The PDK used here is ASAP7 with modified .lib files: the timing, capacitance and power values were changed, while the .lef, .gds and wire RC files are unchanged. All results below are for the modified .lib, and differ from what the original PDK gives.

## config.mk

```make
export PLATFORM = asap7
export DESIGN_NAME = mem_port_arbiter
export DESIGN_NICKNAME = d
export VERILOG_FILES = /design/src/rtl/mem_port_arbiter_pkg.sv /design/src/rtl/mem_port_arbiter.sv
export SDC_FILE = /design/constraint.sdc
export NUM_CORES = 1
export LEC_CHECK = 0
export BUFFER_PORTS_ARGS = -buffer_cell BUFx2_ASAP7_75t_R
export CAP_MARGIN = 20
export CELL_PAD_IN_SITES_DETAIL_PLACEMENT = 1
export CELL_PAD_IN_SITES_GLOBAL_PLACEMENT = 1
export CORE_UTILIZATION = 41
export CORNER = WC
export DETAILED_ROUTE_END_ITERATION = 12
export GPL_ROUTABILITY_DRIVEN = 0
export PLACE_DENSITY = 0.93
export SYNTH_ARGS = -nofsm -noshare
export SYNTH_HDL_FRONTEND = slang
export SYNTH_SLANG_ARGS = --single-unit
export WC_NLDM_LIB_FILES = /design/modified/asap7sc7p5t_AO_RVT_SS_nldm_211120.lib /design/modified/asap7sc7p5t_INVBUF_RVT_SS_nldm_220122.lib /design/modified/asap7sc7p5t_OA_RVT_SS_nldm_211120.lib /design/modified/asap7sc7p5t_SIMPLE_RVT_SS_nldm_211120.lib /design/modified/asap7sc7p5t_SEQ_RVT_SS_nldm_220123.lib
```

## constraint.sdc

```tcl
# times in ps, capacitances in fF
create_clock -name clk -period 600 [get_ports clk]
set_input_delay 30 -clock clk [delete_from_list [all_inputs] [get_ports clk]]
set_output_delay 30 -clock clk [all_outputs]
set_load 2 [all_outputs]
```

## src/rtl/mem_port_arbiter_pkg.sv

```systemverilog
// Shared types and defaults for the fetch/data memory port arbiter.
package mem_port_arbiter_pkg;

  localparam int unsigned AW_DEF   = 32;
  localparam int unsigned DW_DEF   = 32;
  localparam int unsigned STARVE_W = 4;

  typedef enum logic [1:0] {
    ST_IDLE  = 2'd0,
    ST_IBUSY = 2'd1,
    ST_DBUSY = 2'd2,
    ST_RESP  = 2'd3
  } arb_state_e;

  // Saturating increment of the fetch starvation counter.
  function automatic logic [STARVE_W-1:0] starve_inc(
    input logic [STARVE_W-1:0] cnt,
    input logic [STARVE_W-1:0] max_cnt
  );
    return (cnt >= max_cnt) ? max_cnt : cnt + STARVE_W'(1);
  endfunction

endpackage

```

## src/rtl/mem_port_arbiter.sv

```systemverilog
// Shares one single-ported memory between the fetch and data ports.
// Data wins ties unless a live fetch has already been passed over
// MAX_STARVE times in a row.
module mem_port_arbiter
  import mem_port_arbiter_pkg::*;
#(
  parameter int unsigned AW         = AW_DEF,
  parameter int unsigned DW         = DW_DEF,
  parameter int unsigned MAX_STARVE = 4
) (
  input  logic          clk,
  input  logic          rst_n,
  // fetch port
  input  logic          i_req,
  input  logic [AW-1:0] i_addr,
  input  logic          i_abort,
  output logic          i_done,
  output logic [DW-1:0] i_rdata,
  // data port
  input  logic          d_req,
  input  logic          d_we,
  input  logic [AW-1:0] d_addr,
  input  logic [DW-1:0] d_wdata,
  output logic          d_done,
  output logic [DW-1:0] d_rdata,
  // hazard unit
  output logic          stall_if,
  output logic          stall_mem,
  // memory side
  output logic          m_req,
  output logic          m_we,
  output logic [AW-1:0] m_addr,
  output logic [DW-1:0] m_wdata,
  input  logic          m_ack,
  input  logic [DW-1:0] m_rdata
);

  localparam logic [STARVE_W-1:0] MAX_CNT = STARVE_W'(MAX_STARVE);

  arb_state_e          state_q,   state_d;
  logic                abort_q,   abort_d;
  logic [STARVE_W-1:0] starve_q,  starve_d;
  logic                m_req_q,   m_req_d;
  logic                m_we_q,    m_we_d;
  logic [AW-1:0]       m_addr_q,  m_addr_d;
  logic [DW-1:0]       m_wdata_q, m_wdata_d;
  logic                i_done_q,  i_done_d;
  logic [DW-1:0]       i_rdata_q, i_rdata_d;
  logic                d_done_q,  d_done_d;
  logic [DW-1:0]       d_rdata_q, d_rdata_d;

  logic fetch_live;
  logic grant_data;
  logic grant_fetch;
  logic fetch_killed;

  // Next-state, grant selection, starvation bookkeeping and response capture.
  always_comb begin
    state_d      = state_q;
    abort_d      = abort_q;
    starve_d     = starve_q;
    m_req_d      = m_req_q;
    m_we_d       = m_we_q;
    m_addr_d     = m_addr_q;
    m_wdata_d    = m_wdata_q;
    i_done_d     = 1'b0;
    i_rdata_d    = i_rdata_q;
    d_done_d     = 1'b0;
    d_rdata_d    = d_rdata_q;

    fetch_live   = i_req & ~i_abort;
    grant_data   = d_req & ~(i_req & (starve_q == MAX_CNT));
    grant_fetch  = ~grant_data & fetch_live;
    // an abort arriving together with the ack still kills the response
    fetch_killed = abort_q | i_abort;

    unique case (state_q)
      ST_IDLE: begin
        if (grant_data) begin
          state_d   = ST_DBUSY;
          m_req_d   = 1'b1;
          m_we_d    = d_we;
          m_addr_d  = d_addr;
          m_wdata_d = d_wdata;
          if (fetch_live) begin
            starve_d = starve_inc(starve_q, MAX_CNT);
          end else if (!i_req) begin
            starve_d = '0;
          end
        end else if (grant_fetch) begin
          state_d   = ST_IBUSY;
          m_req_d   = 1'b1;
          m_we_d    = 1'b0;
          m_addr_d  = i_addr;
          m_wdata_d = '0;
          starve_d  = '0;
        end else if (!i_req) begin
          starve_d = '0;
        end
      end

      ST_IBUSY: begin
        if (i_abort) begin
          abort_d = 1'b1;
        end
        if (m_ack) begin
          state_d = ST_RESP;
          m_req_d = 1'b0;
          m_we_d  = 1'b0;
          if (!fetch_killed) begin
            i_done_d  = 1'b1;
            i_rdata_d = m_rdata;
          end
        end
      end

      ST_DBUSY: begin
        if (m_ack) begin
          state_d  = ST_RESP;
          m_req_d  = 1'b0;
          m_we_d   = 1'b0;
          d_done_d = 1'b1;
          if (!m_we_q) begin
            d_rdata_d = m_rdata;
          end
        end
      end

      ST_RESP: begin
        state_d = ST_IDLE;
        abort_d = 1'b0;
      end

      default: begin
        state_d = ST_IDLE;
      end
    endcase
  end

  // State and output registers.
  always_ff @(posedge clk or negedge rst_n) begin
    if (!rst_n) begin
      state_q   <= ST_IDLE;
      abort_q   <= 1'b0;
      starve_q  <= '0;
      m_req_q   <= 1'b0;
      m_we_q    <= 1'b0;
      m_addr_q  <= '0;
      m_wdata_q <= '0;
      i_done_q  <= 1'b0;
      i_rdata_q <= '0;
      d_done_q  <= 1'b0;
      d_rdata_q <= '0;
    end else begin
      state_q   <= state_d;
      abort_q   <= abort_d;
      starve_q  <= starve_d;
      m_req_q   <= m_req_d;
      m_we_q    <= m_we_d;
      m_addr_q  <= m_addr_d;
      m_wdata_q <= m_wdata_d;
      i_done_q  <= i_done_d;
      i_rdata_q <= i_rdata_d;
      d_done_q  <= d_done_d;
      d_rdata_q <= d_rdata_d;
    end
  end

  assign m_req   = m_req_q;
  assign m_we    = m_we_q;
  assign m_addr  = m_addr_q;
  assign m_wdata = m_wdata_q;
  assign i_done  = i_done_q;
  assign i_rdata = i_rdata_q;
  assign d_done  = d_done_q;
  assign d_rdata = d_rdata_q;

  // Stalls follow the live request; forced low while reset is held.
  assign stall_if  = rst_n & i_req & ~i_done_q;
  assign stall_mem = rst_n & d_req & ~d_done_q;

endmodule
```

## asap7_excerpts/config.mk

```make
# From asap7/config.mk (excerpt)
# A value set with ?= is a default, which the design's own settings replace.
export DONT_USE_CELLS          = *x1p*_ASAP7* *xp*_ASAP7*
export DONT_USE_CELLS          += SDF* ICG*
export IO_PLACER_H             ?= M4
export IO_PLACER_V             ?= M5
export MIN_ROUTING_LAYER       ?= M2
export MIN_CLK_ROUTING_LAYER   ?= M4
export MAX_ROUTING_LAYER       ?= M7
```

## asap7_excerpts/tech.lef

```lef
# From asap7/lef/asap7_tech_1x_201209.lef (excerpt)
LAYER M1
  TYPE ROUTING ;
  DIRECTION VERTICAL ;
  PITCH 0.036 ;
  WIDTH 0.018 ;
END M1
LAYER M2
  TYPE ROUTING ;
  DIRECTION HORIZONTAL ;
  WIDTH 0.018 ;
  PITCH 0.045 0.036 ;
END M2
LAYER M3
  TYPE ROUTING ;
  DIRECTION VERTICAL ;
  PITCH 0.036 ;
  WIDTH 0.018 ;
END M3
LAYER M4
  TYPE ROUTING ;
  DIRECTION HORIZONTAL ;
  PITCH 0.048 ;
  WIDTH 0.024 ;
END M4
LAYER M5
  TYPE ROUTING ;
  DIRECTION VERTICAL ;
  PITCH 0.048 ;
  WIDTH 0.024 ;
END M5
LAYER M6
  TYPE ROUTING ;
  DIRECTION HORIZONTAL ;
  PITCH 0.064 ;
  WIDTH 0.032 ;
END M6
LAYER M7
  TYPE ROUTING ;
  DIRECTION VERTICAL ;
  PITCH 0.064 ;
  WIDTH 0.032 ;
  TYPE ROUTING ;
  DIRECTION VERTICAL ;
END M7
# From asap7/lef/asap7sc7p5t_28_R_1x_220121a.lef (excerpt)
SITE asap7sc7p5t
  CLASS CORE ;
  SIZE 0.054 BY 0.270 ;
END asap7sc7p5t
```

## asap7_excerpts/setRC.tcl

```tcl
# From asap7/setRC.tcl (excerpt)
# kohm/um and fF/um, for estimates until the routed wires are extracted.
set_layer_rc -layer M2 -resistance 4.62311E-02 -capacitance 1.84542E-01
set_layer_rc -layer M3 -resistance 3.63251E-02 -capacitance 1.53955E-01
set_layer_rc -layer M4 -resistance 2.03083E-02 -capacitance 1.89434E-01
set_layer_rc -layer M5 -resistance 1.93005E-02 -capacitance 1.71593E-01
set_layer_rc -layer M6 -resistance 1.18619E-02 -capacitance 1.76146E-01
set_layer_rc -layer M7 -resistance 1.25311E-02 -capacitance 1.47030E-01
set_wire_rc -signal -resistance 3.23151E-02 -capacitance 1.73323E-01
set_wire_rc -clock -resistance 5.13971E-02 -capacitance 1.44549E-01
```

## asap7_excerpts/modified/cells.lib

```liberty
/* modified .lib: these are not the original PDK's values */
/* An excerpt, not the whole library; the values are the modified ones that the flow read. It holds,
   for a selection of cell families, the type with the most total area after synthesis of run 1.
   Some cells of the worst setup path after layout of run 1 are included. Delay tables are given for
   some arcs of that path, cut to the rows and columns near its slews and loads. Where several
   tables fit an arc's edges, the slowest sets its delay; tables that set no delay on this path are
   left out. The other tables are samples, cut to their first index points. All files have the units
   and conditions of the first. Everything else is left out. */
/* /design/modified/asap7sc7p5t_AO_RVT_SS_nldm_211120.lib (modified) */
library (asap7sc7p5t_AO_RVT_SS_nldm_211120) {
  delay_model : table_lookup;
  capacitive_load_unit (1,ff);
  leakage_power_unit : "1pW";
  time_unit : "1ps";
  voltage_unit : "1V";
  nom_voltage : 0.63;
  lu_table_template (delay_template_7x7_x1) {
    variable_1 : input_net_transition;
    variable_2 : total_output_net_capacitance;
  }
  power_lut_template (power_template_7x7_x1) {
    variable_1 : input_transition_time;
    variable_2 : total_output_net_capacitance;
  }
  cell (AO31x2_ASAP7_75t_R) {
    area : 0.23328;
    leakage_power () {
      value : 2096.24;
    }
    pin (Y) {
      direction : output;
      function : "(A1 * A2 * A3) + (B)";
      internal_power () {
        related_pin : "B";
        when : "(!A1 * !A2 * !A3)";
        rise_power (power_template_7x7_x1) {
          index_1 ("5, 10, 20");
          index_2 ("1.44, 2.88, 5.76");
          values ( \
            "0.140595, 0.147655, 0.154612", \
            "0.134123, 0.141429, 0.148018", \
            "0.126485, 0.132634, 0.139364" \
          );
        }
      }
    }
    pin (A1) {
      direction : input;
      capacitance : 1.12734;
      rise_capacitance : 1.11785;
      fall_capacitance : 1.12734;
    }
    pin (A2) {
      direction : input;
      capacitance : 1.04743;
      rise_capacitance : 1.04743;
      fall_capacitance : 1.04485;
    }
    pin (A3) {
      direction : input;
      capacitance : 1.03717;
      rise_capacitance : 1.03717;
      fall_capacitance : 1.03208;
    }
    pin (B) {
      direction : input;
      capacitance : 0.945142;
      rise_capacitance : 0.945142;
      fall_capacitance : 0.94468;
    }
  }
  cell (AO32x2_ASAP7_75t_R) {
    area : 0.13122;
    pin (Y) {
      direction : output;
      function : "(A1 * A2 * A3) + (B1 * B2)";
      timing () {
        related_pin : "B1";
        timing_sense : positive_unate;
        timing_type : combinational;
        when : "(A1 * A2 * !A3 * B2)";
        cell_rise (delay_template_7x7_x1) {
          index_1 ("40, 80, 160");
          index_2 ("1.44, 2.88, 5.76");
          values ( \
            "62.4217, 70.6778, 84.2825", \
            "77.077, 85.5089, 99.1522", \
            "98.2733, 107.126, 121.339" \
          );
        }
      }
    }
    pin (A1) {
      direction : input;
      capacitance : 0.520527;
      rise_capacitance : 0.517467;
      fall_capacitance : 0.520527;
    }
    pin (A2) {
      direction : input;
      capacitance : 0.421636;
      rise_capacitance : 0.421636;
      fall_capacitance : 0.418177;
    }
    pin (A3) {
      direction : input;
      capacitance : 0.4736;
      rise_capacitance : 0.4736;
      fall_capacitance : 0.469159;
    }
    pin (B1) {
      direction : input;
      capacitance : 0.458668;
      rise_capacitance : 0.45855;
      fall_capacitance : 0.458668;
    }
    pin (B2) {
      direction : input;
      capacitance : 0.410641;
      rise_capacitance : 0.410641;
      fall_capacitance : 0.40666;
    }
  }
}
/* /design/modified/asap7sc7p5t_INVBUF_RVT_SS_nldm_220122.lib (modified) */
library (asap7sc7p5t_INVBUF_RVT_SS_nldm_211120) {
  lu_table_template (delay_template_7x7_x1) {
    variable_1 : input_net_transition;
    variable_2 : total_output_net_capacitance;
  }
  cell (BUFx2_ASAP7_75t_R) {
    area : 0.0729;
    leakage_power () {
      value : 999.527;
    }
    pin (Y) {
      direction : output;
      function : "A";
      timing () {
        related_pin : "A";
        timing_sense : positive_unate;
        timing_type : combinational;
        cell_rise (delay_template_7x7_x1) {
          index_1 ("20, 40, 80");
          index_2 ("1.44, 2.88");
          values ( \
            "35.5774, 41.8528", \
            "43.6754, 49.9751", \
            "55.8033, 62.2804" \
          );
        }
      }
    }
    pin (A) {
      direction : input;
      capacitance : 0.481175;
      rise_capacitance : 0.481175;
      fall_capacitance : 0.481056;
    }
  }
  cell (INVx1_ASAP7_75t_R) {
    area : 0.04374;
    leakage_power () {
      value : 537.44;
    }
    pin (Y) {
      direction : output;
      function : "!A";
      timing () {
        related_pin : "A";
        timing_sense : negative_unate;
        timing_type : combinational;
        cell_rise (delay_template_7x7_x1) {
          index_1 ("5, 10, 20");
          index_2 ("0.72, 1.44");
          values ( \
            "9.24051, 13.5997", \
            "10.8861, 15.2753", \
            "14.1453, 18.6268" \
          );
        }
      }
    }
    pin (A) {
      direction : input;
      capacitance : 0.630855;
      rise_capacitance : 0.630855;
      fall_capacitance : 0.630142;
    }
  }
}
/* /design/modified/asap7sc7p5t_OA_RVT_SS_nldm_211120.lib (modified) */
library (asap7sc7p5t_OA_RVT_SS_nldm_211120) {
  lu_table_template (delay_template_7x7_x1) {
    variable_1 : input_net_transition;
    variable_2 : total_output_net_capacitance;
  }
  cell (OA31x2_ASAP7_75t_R) {
    area : 0.2187;
    leakage_power () {
      value : 2292.61;
    }
    pin (Y) {
      direction : output;
      function : "(A1 * B1) + (A2 * B1) + (A3 * B1)";
      timing () {
        related_pin : "A1";
        timing_sense : positive_unate;
        timing_type : combinational;
        cell_rise (delay_template_7x7_x1) {
          index_1 ("5, 10");
          index_2 ("1.44, 2.88, 5.76");
          values ( \
            "28.0864, 32.584, 40.2064", \
            "29.1153, 33.6268, 41.2244" \
          );
        }
      }
    }
    pin (A1) {
      direction : input;
      capacitance : 0.862208;
      rise_capacitance : 0.851759;
      fall_capacitance : 0.862208;
    }
    pin (A2) {
      direction : input;
      capacitance : 0.866679;
      rise_capacitance : 0.858652;
      fall_capacitance : 0.866679;
    }
    pin (A3) {
      direction : input;
      capacitance : 1.05429;
      rise_capacitance : 1.05429;
      fall_capacitance : 1.051;
    }
    pin (B1) {
      direction : input;
      capacitance : 0.489466;
      rise_capacitance : 0.489466;
      fall_capacitance : 0.48348;
    }
  }
}
/* /design/modified/asap7sc7p5t_SIMPLE_RVT_SS_nldm_211120.lib (modified) */
library (asap7sc7p5t_SIMPLE_RVT_SS_nldm_211120) {
  lu_table_template (delay_template_7x7_x1) {
    variable_1 : input_net_transition;
    variable_2 : total_output_net_capacitance;
  }
  power_lut_template (power_template_7x7_x1) {
    variable_1 : input_transition_time;
    variable_2 : total_output_net_capacitance;
  }
  cell (AND2x2_ASAP7_75t_R) {
    area : 0.08748;
    leakage_power () {
      value : 1309.91;
    }
    pin (Y) {
      direction : output;
      function : "(A * B)";
      timing () {
        related_pin : "A";
        timing_sense : positive_unate;
        timing_type : combinational;
        cell_rise (delay_template_7x7_x1) {
          index_1 ("5, 10, 20");
          index_2 ("1.44, 2.88");
          values ( \
            "38.2477, 45.9167", \
            "40.1751, 47.8404", \
            "43.7158, 51.3572" \
          );
        }
      }
      internal_power () {
        related_pin : "B";
        rise_power (power_template_7x7_x1) {
          index_1 ("5, 10");
          index_2 ("1.44, 2.88, 5.76");
          values ( \
            "0.131906, 0.137653, 0.142757", \
            "0.130292, 0.135659, 0.140903" \
          );
        }
      }
    }
    pin (A) {
      direction : input;
      capacitance : 0.443021;
      rise_capacitance : 0.443021;
      fall_capacitance : 0.432782;
    }
    pin (B) {
      direction : input;
      capacitance : 0.485484;
      rise_capacitance : 0.484989;
      fall_capacitance : 0.485484;
    }
  }
  cell (NAND2x1_ASAP7_75t_R) {
    area : 0.08748;
    leakage_power () {
      value : 1070.89;
    }
    pin (Y) {
      direction : output;
      function : "(!A) + (!B)";
    }
    pin (A) {
      direction : input;
      capacitance : 1.16537;
      rise_capacitance : 1.16537;
      fall_capacitance : 1.12445;
    }
    pin (B) {
      direction : input;
      capacitance : 1.1648;
      rise_capacitance : 1.16468;
      fall_capacitance : 1.1648;
    }
  }
  cell (NAND3x2_ASAP7_75t_R) {
    area : 0.2916;
    pin (Y) {
      direction : output;
      function : "(!A) + (!B) + (!C)";
      timing () {
        related_pin : "B";
        timing_sense : negative_unate;
        timing_type : combinational;
        cell_rise (delay_template_7x7_x1) {
          index_1 ("40, 80, 160");
          index_2 ("5.76, 11.52, 23.04");
          values ( \
            "43.4559, 61.9319, 97.8866", \
            "57.8234, 76.3967, 112.202", \
            "78.9225, 103.462, 141.971" \
          );
        }
      }
    }
    pin (A) {
      direction : input;
      capacitance : 3.10872;
      rise_capacitance : 3.10488;
      fall_capacitance : 3.10872;
    }
    pin (B) {
      direction : input;
      capacitance : 3.03568;
      rise_capacitance : 3.03568;
      fall_capacitance : 2.92611;
    }
    pin (C) {
      direction : input;
      capacitance : 2.7799;
      rise_capacitance : 2.7799;
      fall_capacitance : 2.65045;
    }
  }
  cell (NOR2x1_ASAP7_75t_R) {
    area : 0.08748;
    leakage_power () {
      value : 1460.73;
    }
    pin (Y) {
      direction : output;
      function : "(!A * !B)";
      timing () {
        related_pin : "A";
        timing_sense : negative_unate;
        timing_type : combinational;
        cell_rise (delay_template_7x7_x1) {
          index_1 ("5, 10");
          index_2 ("0.72, 1.44");
          values ( \
            "14.363, 19.1526", \
            "16.0441, 20.8692" \
          );
        }
      }
    }
    pin (A) {
      direction : input;
      capacitance : 1.25987;
      rise_capacitance : 1.22354;
      fall_capacitance : 1.25987;
    }
    pin (B) {
      direction : input;
      capacitance : 1.28058;
      rise_capacitance : 1.28058;
      fall_capacitance : 1.27827;
    }
  }
  cell (OR5x1_ASAP7_75t_R) {
    area : 0.11664;
    leakage_power () {
      value : 637.26;
    }
    pin (Y) {
      direction : output;
      function : "(A) + (B) + (C) + (D) + (E)";
      timing () {
        related_pin : "E";
        timing_sense : positive_unate;
        timing_type : combinational;
        cell_fall (delay_template_7x7_x1) {
          index_1 ("10, 20, 40");
          index_2 ("1.44, 2.88, 5.76, 11.52");
          values ( \
            "85.2076, 97.3025, 116.792, 150.173", \
            "87.2583, 99.3286, 118.845, 152.238", \
            "90.5842, 102.687, 122.179, 155.59" \
          );
        }
      }
    }
    pin (A) {
      direction : input;
      capacitance : 0.574839;
      rise_capacitance : 0.574839;
      fall_capacitance : 0.572361;
    }
    pin (B) {
      direction : input;
      capacitance : 0.517339;
      rise_capacitance : 0.509919;
      fall_capacitance : 0.517339;
    }
    pin (C) {
      direction : input;
      capacitance : 0.515501;
      rise_capacitance : 0.50584;
      fall_capacitance : 0.515501;
    }
    pin (D) {
      direction : input;
      capacitance : 0.517024;
      rise_capacitance : 0.505645;
      fall_capacitance : 0.517024;
    }
    pin (E) {
      direction : input;
      capacitance : 0.561287;
      rise_capacitance : 0.548732;
      fall_capacitance : 0.561287;
    }
  }
  cell (TIEHIx1_ASAP7_75t_R) {
    area : 0.04374;
    leakage_power () {
      value : 0.778679;
    }
    pin (H) {
      direction : output;
      function : "1";
    }
  }
  cell (XOR2x2_ASAP7_75t_R) {
    area : 0.16038;
    leakage_power () {
      value : 2336.99;
    }
    pin (Y) {
      direction : output;
      function : "(A * !B) + (!A * B)";
      timing () {
        related_pin : "A";
        timing_sense : positive_unate;
        timing_type : combinational;
        when : "!B";
        cell_rise (delay_template_7x7_x1) {
          index_1 ("5, 10");
          index_2 ("1.44, 2.88, 5.76");
          values ( \
            "40.1718, 47.5969, 60.3904", \
            "41.9431, 49.3524, 62.1368" \
          );
        }
      }
    }
    pin (A) {
      direction : input;
      capacitance : 0.838782;
      rise_capacitance : 0.775672;
      fall_capacitance : 0.838782;
    }
    pin (B) {
      direction : input;
      capacitance : 0.892144;
      rise_capacitance : 0.892144;
      fall_capacitance : 0.88422;
    }
  }
}
/* /design/modified/asap7sc7p5t_SEQ_RVT_SS_nldm_220123.lib (modified) */
library (asap7sc7p5t_SEQ_RVT_SS_nldm_220123) {
  lu_table_template (delay_template_7x7) {
    variable_1 : input_net_transition;
    variable_2 : total_output_net_capacitance;
  }
  power_lut_template (passive_power_template_7x1) {
    variable_1 : input_transition_time;
  }
  cell (DFFASRHQNx1_ASAP7_75t_R) {
    area : 0.37908;
    leakage_power () {
      value : 4364.79;
    }
    pin (QN) {
      direction : output;
      function : "IQN";
      timing () {
        related_pin : "CLK";
        timing_sense : non_unate;
        timing_type : rising_edge;
        cell_rise (delay_template_7x7) {
          index_1 ("20, 40");
          index_2 ("2.88, 5.76, 11.52");
          values ( \
            "113.892, 138.66, 181.719", \
            "121.572, 146.349, 189.477" \
          );
        }
      }
    }
    pin (CLK) {
      direction : input;
      capacitance : 0.551157;
      rise_capacitance : 0.551157;
      fall_capacitance : 0.550413;
      internal_power () {
        when : "(!D * !RESETN * !SETN * !QN)";
        rise_power (passive_power_template_7x1) {
          index_1 ("5, 10, 20");
          values ( \
            "0.186796, 0.185412, 0.183221" \
          );
        }
      }
    }
    pin (D) {
      direction : input;
      capacitance : 0.67032;
      rise_capacitance : 0.67032;
      fall_capacitance : 0.66255;
    }
    pin (RESETN) {
      direction : input;
      capacitance : 0.894112;
      rise_capacitance : 0.894112;
      fall_capacitance : 0.890354;
    }
    pin (SETN) {
      direction : input;
      capacitance : 1.30354;
      rise_capacitance : 1.30354;
      fall_capacitance : 1.30289;
    }
    ff (IQN,IQNN) {
      clear : "!SETN";
      clocked_on : "CLK";
      next_state : "!D";
      preset : "!RESETN";
    }
  }
}
```

The following results are with the modified .lib, not the original.
* Cells and area after synthesis of run 1, for the excerpt's cell types *
cells by type
  cell type                      number  total area (um^2)
  DFFASRHQNx1                    139     52.692
  AND2x2                         131     11.460
  AO31x2                         33      7.698
  OA31x2                         33      7.217
  INVx1                          143     6.255
  AO32x2                         20      2.624
  BUFx2                          33      2.406
  NAND2x1                        5       0.437
  NOR2x1                         4       0.350
  NAND3x2                        1       0.292
  OR5x1                          2       0.233
  XOR2x2                         1       0.160
  TIEHIx1                        1       0.044
  types not in the excerpt (13)  112     10.848
  all cells                      658     102.716

* Worst setup path after layout of run 1, arc by arc *
Loads are pin plus wire capacitance. Wire resistance can move a delay away from a plain table lookup.

launch
  path kind = reg-to-reg
  clock arrival at the launching flip-flop = 149.4 ps

arcs
  cell type    arc      edges       input wire delay (ps)  input transition (ps)  load (fF)  cell delay (ps)
  DFFASRHQNx1  CLK->QN  rise->rise  0.0                    31.2                   4.13       128.7
  NAND2x1      B->Y     rise->fall  0.4                    90.5                   1.92       33.3
  OR5x1        E->Y     fall->fall  0.2                    39.8                   4.81       115.2
  NAND3x2      B->Y     fall->rise  0.9                    77.8                   8.20       64.6
  BUFx6f       A->Y     rise->rise  0.9                    81.0                   21.95      71.6
  AO32x2       B1->Y    rise->rise  10.4                   83.2                   1.24       76.7
  BUFx2        A->Y     rise->rise  0.2                    29.2                   1.53       39.6

at the end point
  data arrival time = 692.4 ps
  data required time = 715.2 ps
  slack = 22.9 ps

The following results are with the modified .lib, not the original.
==> flow_summary.json, run 1 <==
{
  "crit_type": "reg2reg",
  "post-cts-setup-buffer-count": 0,
  "yosysUniqueCellTypes": 26,
  "syn_inst": 658,
  "start_kind": "register",
  "postCtsHoldBufs": 238,
  "syn_to_final_growth_pct": 56.11,
  "grt_pass1_wl_mm": 5.355,
  "numCtsBuffers": 17,
  "core-area_um2": 246.9,
  "die_y_um": 17.83,
  "h-tree-depth": 4,
  "grt_start_max_net_pins": 57,
  "place_area_um2": 129.7,
  "tightest_slew_ps": 278.7,
  "finalCritPeriodShare_pct": 96.19,
  "multiInputGateArea_um2": 39.82,
  "fin_tns_setup_ps": 0,
  "place_inst": 1149,
  "die-area_um2": 317.8,
  "postLayoutCoreUtil_pct": 64.94,
  "path_cells": "NAND2x1 > OR5x1 > NAND3x2 > BUFx6f > AO32x2 > BUFx2",
  "clock_path_buffers": 2,
  "fin_crit_ps": 577.1,
  "rsz0062_at_grt": "no",
  "ios": 269,
  "ys_seq_area_share_pct": 51.30,
  "min_path_type": "in2reg",
  "powerDensity_nw_per_um2": 7785,
  "maxSlewViolCount": 0,
  "netlist_area_um2": 102.7,
  "clock_sinks": 139,
  "grt_pass1_vias": 9176,
  "num_vias": 9916,
  "cp.arrival_ps": 692,
  "fin_nets": 1524,
  "status": "finished, final reports clean",
  "via_per_inst": 6.537,
  "max_stage_delay_ps": 129,
  "fill_cells": 1955,
  "synth_ff_type": "DFFASRHQNx1",
  "dp_hpwl_mm": 1.990,
  "cap_violations": 0,
  "finalSetupViolCount": 0,
  "p_total_mw": 1.248,
  "clk_pin_slew_ps": 34,
  "io_buffer_count": 268,
  "end_kind": "register",
  "drt-wirelength-per-cell_um": 2.678,
  "dr.pass1.iters": 4,
  "layout-drive-gt1-share_pct": 62.81,
  "crit_required_ps": 715,
  "final_area_um2": 160.4,
  "leakage_nw": 1131,
  "fin_cells": 1517,
  "setup_ws_ps": 22.87,
  "holdWs_ps": 8.969,
  "async_flop_share_pct": 100.0,
  "dp_slack_ps": 86.50,
  "die_w_um": 17.83,
  "drtIter0Drc": 203,
  "crit_family": "simple AND/OR/NAND/NOR gates",
  "finalHoldViolCount": 0,
  "cp_max_fo": 27,
  "grt.total_usage_pct": 13.43,
  "antenna_left": 0,
  "relSlewSlack_pct": 12.89,
  "drc": 0,
  "ir_worst_vdd_mv": 2.945,
  "cpMaxStageDelayCell": "DFFASRHQNx1",
  "wl_mm": 4.063,
  "fp-row-count": 58,
  "ys_warn_count": 1,
  "ys_ff_latch": 139,
  "seq_area_um2": 52.69,
  "antenna_cells": 0,
  "start_util_pct": 41.60,
  "clockRootBuffer": "BUFx4",
  "cts_tree": "done",
  "fmax_mhz": 1733,
  "grt-ovfl-total": 0,
  "skew_ps": 9.945,
  "clk_latency_ps": 149,
  "avgSynthCellArea_um2": 0.1561,
  "cp_num_buf_inv": 2
}
-- worst min-delay path, delay by kind of cell --
kind            cells  cell delay (ps)
simple gates        1               41
buf+inv             3               92
compound gates      1               25
-- sequential cells by signal (all words and copies together) (netlist names) --
| signal | count |
|---|---|
| m_wdata | 32 |
| i_rdata | 32 |
| m_req | 1 |
| d_done | 1 |
| m_we | 1 |
| abort_q | 1 |
| m_addr | 32 |
| state_q | 2 |
| d_rdata | 32 |
| starve_q | 4 |
| i_done | 1 |
-- synthesized netlist by cell type, drive strengths merged, types with 2 or more instances --
cell / n / area share, %
DFFASRHQN: 139 / 51
OA31: 33 / 7.0
AO31: 33 / 7.5
BUF: 47 / 3.8
AOI21: 3 / 0.34
OA21: 4 / 0.40
AND3: 4 / 0.34
AND2: 132 / 11
NOR2: 4 / 0.34
NAND2: 5 / 0.43
INV: 143 / 6.1
AO32: 34 / 4.1
AO21: 65 / 5.5
OR5: 2 / 0.23
AND4: 3 / 0.30
-- area by class of cell --
type	instances	share of cell area [%]
Sequential cell	139	32.86
Clock buffer	23	3.155
Tap cell	116	2.109
Inverter	143	3.910
Timing Repair Buffer	621	28.74
Multi-Input combinational cell	328	24.83
Tie cell	139	3.792
Clock inverter	8	0.6001
-- cell usage in the layout, fill, tap and decap left out, types with 2 or more instances in the layout --
| master | instances |
|---|---|
| OA31x2 | 33 |
| AO32x1 | 14 |
| TIEHIx1 | 139 |
| NAND2x1 | 5 |
| INVx5 | 3 |
| AOI21x1 | 3 |
| BUFx10 | 20 |
| AND3x1 | 4 |
| OR5x1 | 2 |
| BUFx2 | 603 |
| BUFx6f | 8 |
| BUFx24 | 2 |
| INVx1 | 142 |
| AO21x1 | 64 |
| OA21x2 | 4 |
| AO32x2 | 20 |
| DFFASRHQNx1 | 139 |
| BUFx3 | 9 |
| AO31x2 | 33 |
| AND4x1 | 3 |
| INVx3 | 3 |
| AND2x2 | 131 |
| NOR2x1 | 4 |
-- layer usage --
layer  vias to the layer above  global-route usage, %  part of all wire (%)  wire [µm]
M1                        3445                      -                     -          -
M6                           0                      0                     0          0
M2                        5456                  25.51                    31       1260
M7                           -                      0                     0          0
M3                         864                  29.82                    53       2173
M5                           0                  3.461                   4.0        161
M4                         151                  6.659                    11        467
-- path summary, 6_finish.rpt --
| path | start | end | slack, ps | cells past startpoint |
|---|---|---|---|---|
| worst max-delay path | starve_q[1] | m_wdata[12] | 23 | 6 |
| worst min register to register | i_rdata[23] | i_rdata[23] | 102 | 2 |
| worst max register to register | starve_q[1] | m_wdata[12] | 23 | 6 |
| min in group asynchronous | rst_n | d_rdata[20] | 15 | 5 |
| worst min-delay path | i_addr[24] | m_addr[24] | 9 | 5 |
| max in group asynchronous | rst_n | m_wdata[31] | 487 | 5 |
-- cell families (layout without fill, tap and decap cells) --
family	count (synthesis)	in the layout	synth area share (%)
flip-flops	139	139	51.30
XOR/XNOR	1	1	0.1561
AO/OA/AOI/OAI	174	174	25.21
AND/OR/NAND/NOR	153	153	13.39
buffers and inverters	190	795	9.908
other	1	139	0.04258
-- power by group --
group / leakage [nW] / switching (mW) / internal, mW
combinational: 714 / 0.340 / 0.334
sequential: 351 / 0.0435 / 0.310
clock: 65.8 / 0.106 / 0.113
total: 1130 / 0.490 / 0.757
Note: power is estimated with default switching activity, not from simulation.
==> run 2: changes to the inputs <==
RECOVER_POWER = 50   (was default)
The following results are with the modified .lib, not the original.
==> run 2 against run 1 <==
  * The flow now finishes with violations (max-slew violations)
  * First-iteration DRC count increased by 13%
  * Worst setup slack got worse by 1.2 ps
  * Critical endpoint unchanged
  * Hold slack better by 0.29 ps
  * Highest routed layer unchanged
  * Fmax decreased by 0.21%
==> flow_summary.json, run 2 (synthesized netlist as in run 1, its figures left out) <==
{
  "status": "finished with violations",
  "violations": "max-slew violations",
  "die_y_um": 17.83,
  "path_cells": "NAND2x1 > OR5x1 > NAND3x2 > BUFx6f > AO32x2 > BUFx2",
  "postLayoutCoreUtil_pct": 64.81,
  "pwr-share-clk_pct": 17.5,
  "grt.total_usage_pct": 13.43,
  "p_total_mw": 1.248,
  "dp_hpwl_mm": 1.990,
  "tightest_slew_ps": 561.8,
  "fin_crit_ps": 578.3,
  "rsz0062_at_grt": "no",
  "power_frac_seq_pct": 28.4,
  "pwr-share-comb_pct": 54.1,
  "place_area_um2": 129.7,
  "dr.pass1.iters": 4,
  "powerDensity_nw_per_um2": 7799,
  "r2r_cells": 6,
  "final_common_cell": "BUFx2",
  "antenna_cells": 0,
  "finalSetupViolCount": 0,
  "finalCritPeriodShare_pct": 96.39,
  "skew_ps": 10.08,
  "numCtsBuffers": 17,
  "cpMaxStageDelayCell": "DFFASRHQNx1",
  "ir_worst_vdd_mv": 2.945,
  "grt_use_m2_pct": 25.51,
  "fmax_mhz": 1729,
  "core-area_um2": 246.9,
  "wl_mm": 4.068,
  "layout-drive-gt1-share_pct": 62.81,
  "setup_ws_ps": 21.67,
  "min_path_type": "in2reg",
  "fin_cells": 1517,
  "end_kind": "register",
  "max_stage_delay_ps": 128,
  "p_int_mw": 0.7568,
  "start_util_pct": 41.60,
  "relSlewSlack_pct": -75.55,
  "p_sw_mw": 0.4902,
  "drt-wirelength-per-cell_um": 2.682,
  "clockRootBuffer": "BUFx4",
  "ios": 269,
  "switching_share_pct": 39.28,
  "use_m3_pct": 29.82,
  "finalHoldViolCount": 0,
  "cp_num_cells": 6,
  "clock_path_buffers": 2,
  "leakage_nw": 1126,
  "die-area_um2": 317.8,
  "fin_nets": 1524,
  "h-tree-depth": 4,
  "maxSlewViolCount": 142,
  "cap_violations": 0,
  "grt_pass1_wl_mm": 5.355,
  "die_w_um": 17.83,
  "clk_pin_slew_ps": 34,
  "fill_cells": 1960,
  "clock_sinks": 139,
  "num_vias": 9924,
  "busiest_layer": "M3",
  "via_per_inst": 6.542,
  "cp_max_fo": 27,
  "start_kind": "register",
  "clk_latency_ps": 149,
  "cp_num_buf_inv": 2,
  "dp_slack_ps": 86.50,
  "drc": 0,
  "cts_tree": "done",
  "hold_path_depth": 5,
  "drtIter0Drc": 230,
  "fp-row-count": 58,
  "cp.arrival_ps": 693,
  "place_inst": 1149,
  "grt_pass1_vias": 9176,
  "crit_family": "simple AND/OR/NAND/NOR gates",
  "grt_start_max_net_pins": 57,
  "final_area_um2": 160.0,
  "most-common-layout-cells": "BUFx2, INVx1, DFFASRHQNx1, TIEHIx1, AND2x2",
  "holdWs_ps": 9.256,
  "crit_required_ps": 714,
  "post-cts-setup-buffer-count": 0,
  "syn_to_final_growth_pct": 55.80,
  "fin_tns_setup_ps": 0,
  "crit_type": "reg2reg",
  "antenna_left": 0,
  "io_buffer_count": 268,
  "grt_use_m4_pct": 6.659,
  "grt-ovfl-total": 0
}
==> run 2: changes by cell type in the layout (fill, tap and decap cells not counted) <==
cell,change
BUFx8,-1
BUFx6f,-3
BUFx2,+4
==> run 2: per-layer routing <==
layer	up-vias	wire length, µm	share of wire [%]
M7	-	0	0
M6	0	0	0
M1	3445	-	-
M5	0	167	4.1
M2	5445	1260	31
M4	166	465	11
M3	868	2174	53
==> run 2: tightest hold or removal path, cell delays in order <==
cell    delay [ps]
BUFx2           28
BUFx2           33
AND2x2          41
OA31x2          25
BUFx2           31
==> run 2: final cells by class <==
class                      count  area [µm²]  area share (%)
tie                          139       6.080           3.799
clock buffer                  23       5.059           3.161
tap                          116       3.383           2.114
sequential                   139       52.69           32.93
multi-input combinational    328       39.82           24.88
timing repair buffer         621       45.77           28.60
inverter                     143       6.269           3.918
clock inverter                 8      0.9623          0.6013
==> run 2: repair_timing <==
| item | 4_1_cts | 5_1_grt |
|---|---|---|
| setup endpoints to repair | 0 | 0 |
| endpoints found under the hold margin | 175 | 39 |
| hold buffers | 238 | 99 |
==> run 2: worst paths after layout <==
| path | start | end | slack (ps) |
|---|---|---|---|
| setup / recovery | starve_q[1] | m_wdata[12] | 22 |
| hold / removal | i_addr[24] | m_addr[24] | 9 |
| setup reg to reg | starve_q[1] | m_wdata[12] | 22 |
| hold reg to reg | i_rdata[23] | i_rdata[23] | 102 |
| max in group asynchronous | rst_n | m_wdata[7] | 322 |
| min in group asynchronous | rst_n | d_rdata[20] | 96 |
==> run 2: power by group through the flow <==
stage	Sequential [mW]	Combinational [mW]	Clock, mW
floorplan	0.344	0.417	0
global placement	0.348	0.547	0
detailed placement	0.351	0.556	0
CTS	0.347	0.621	0.217
global route	0.358	0.698	0.226
finish	0.354	0.675	0.219
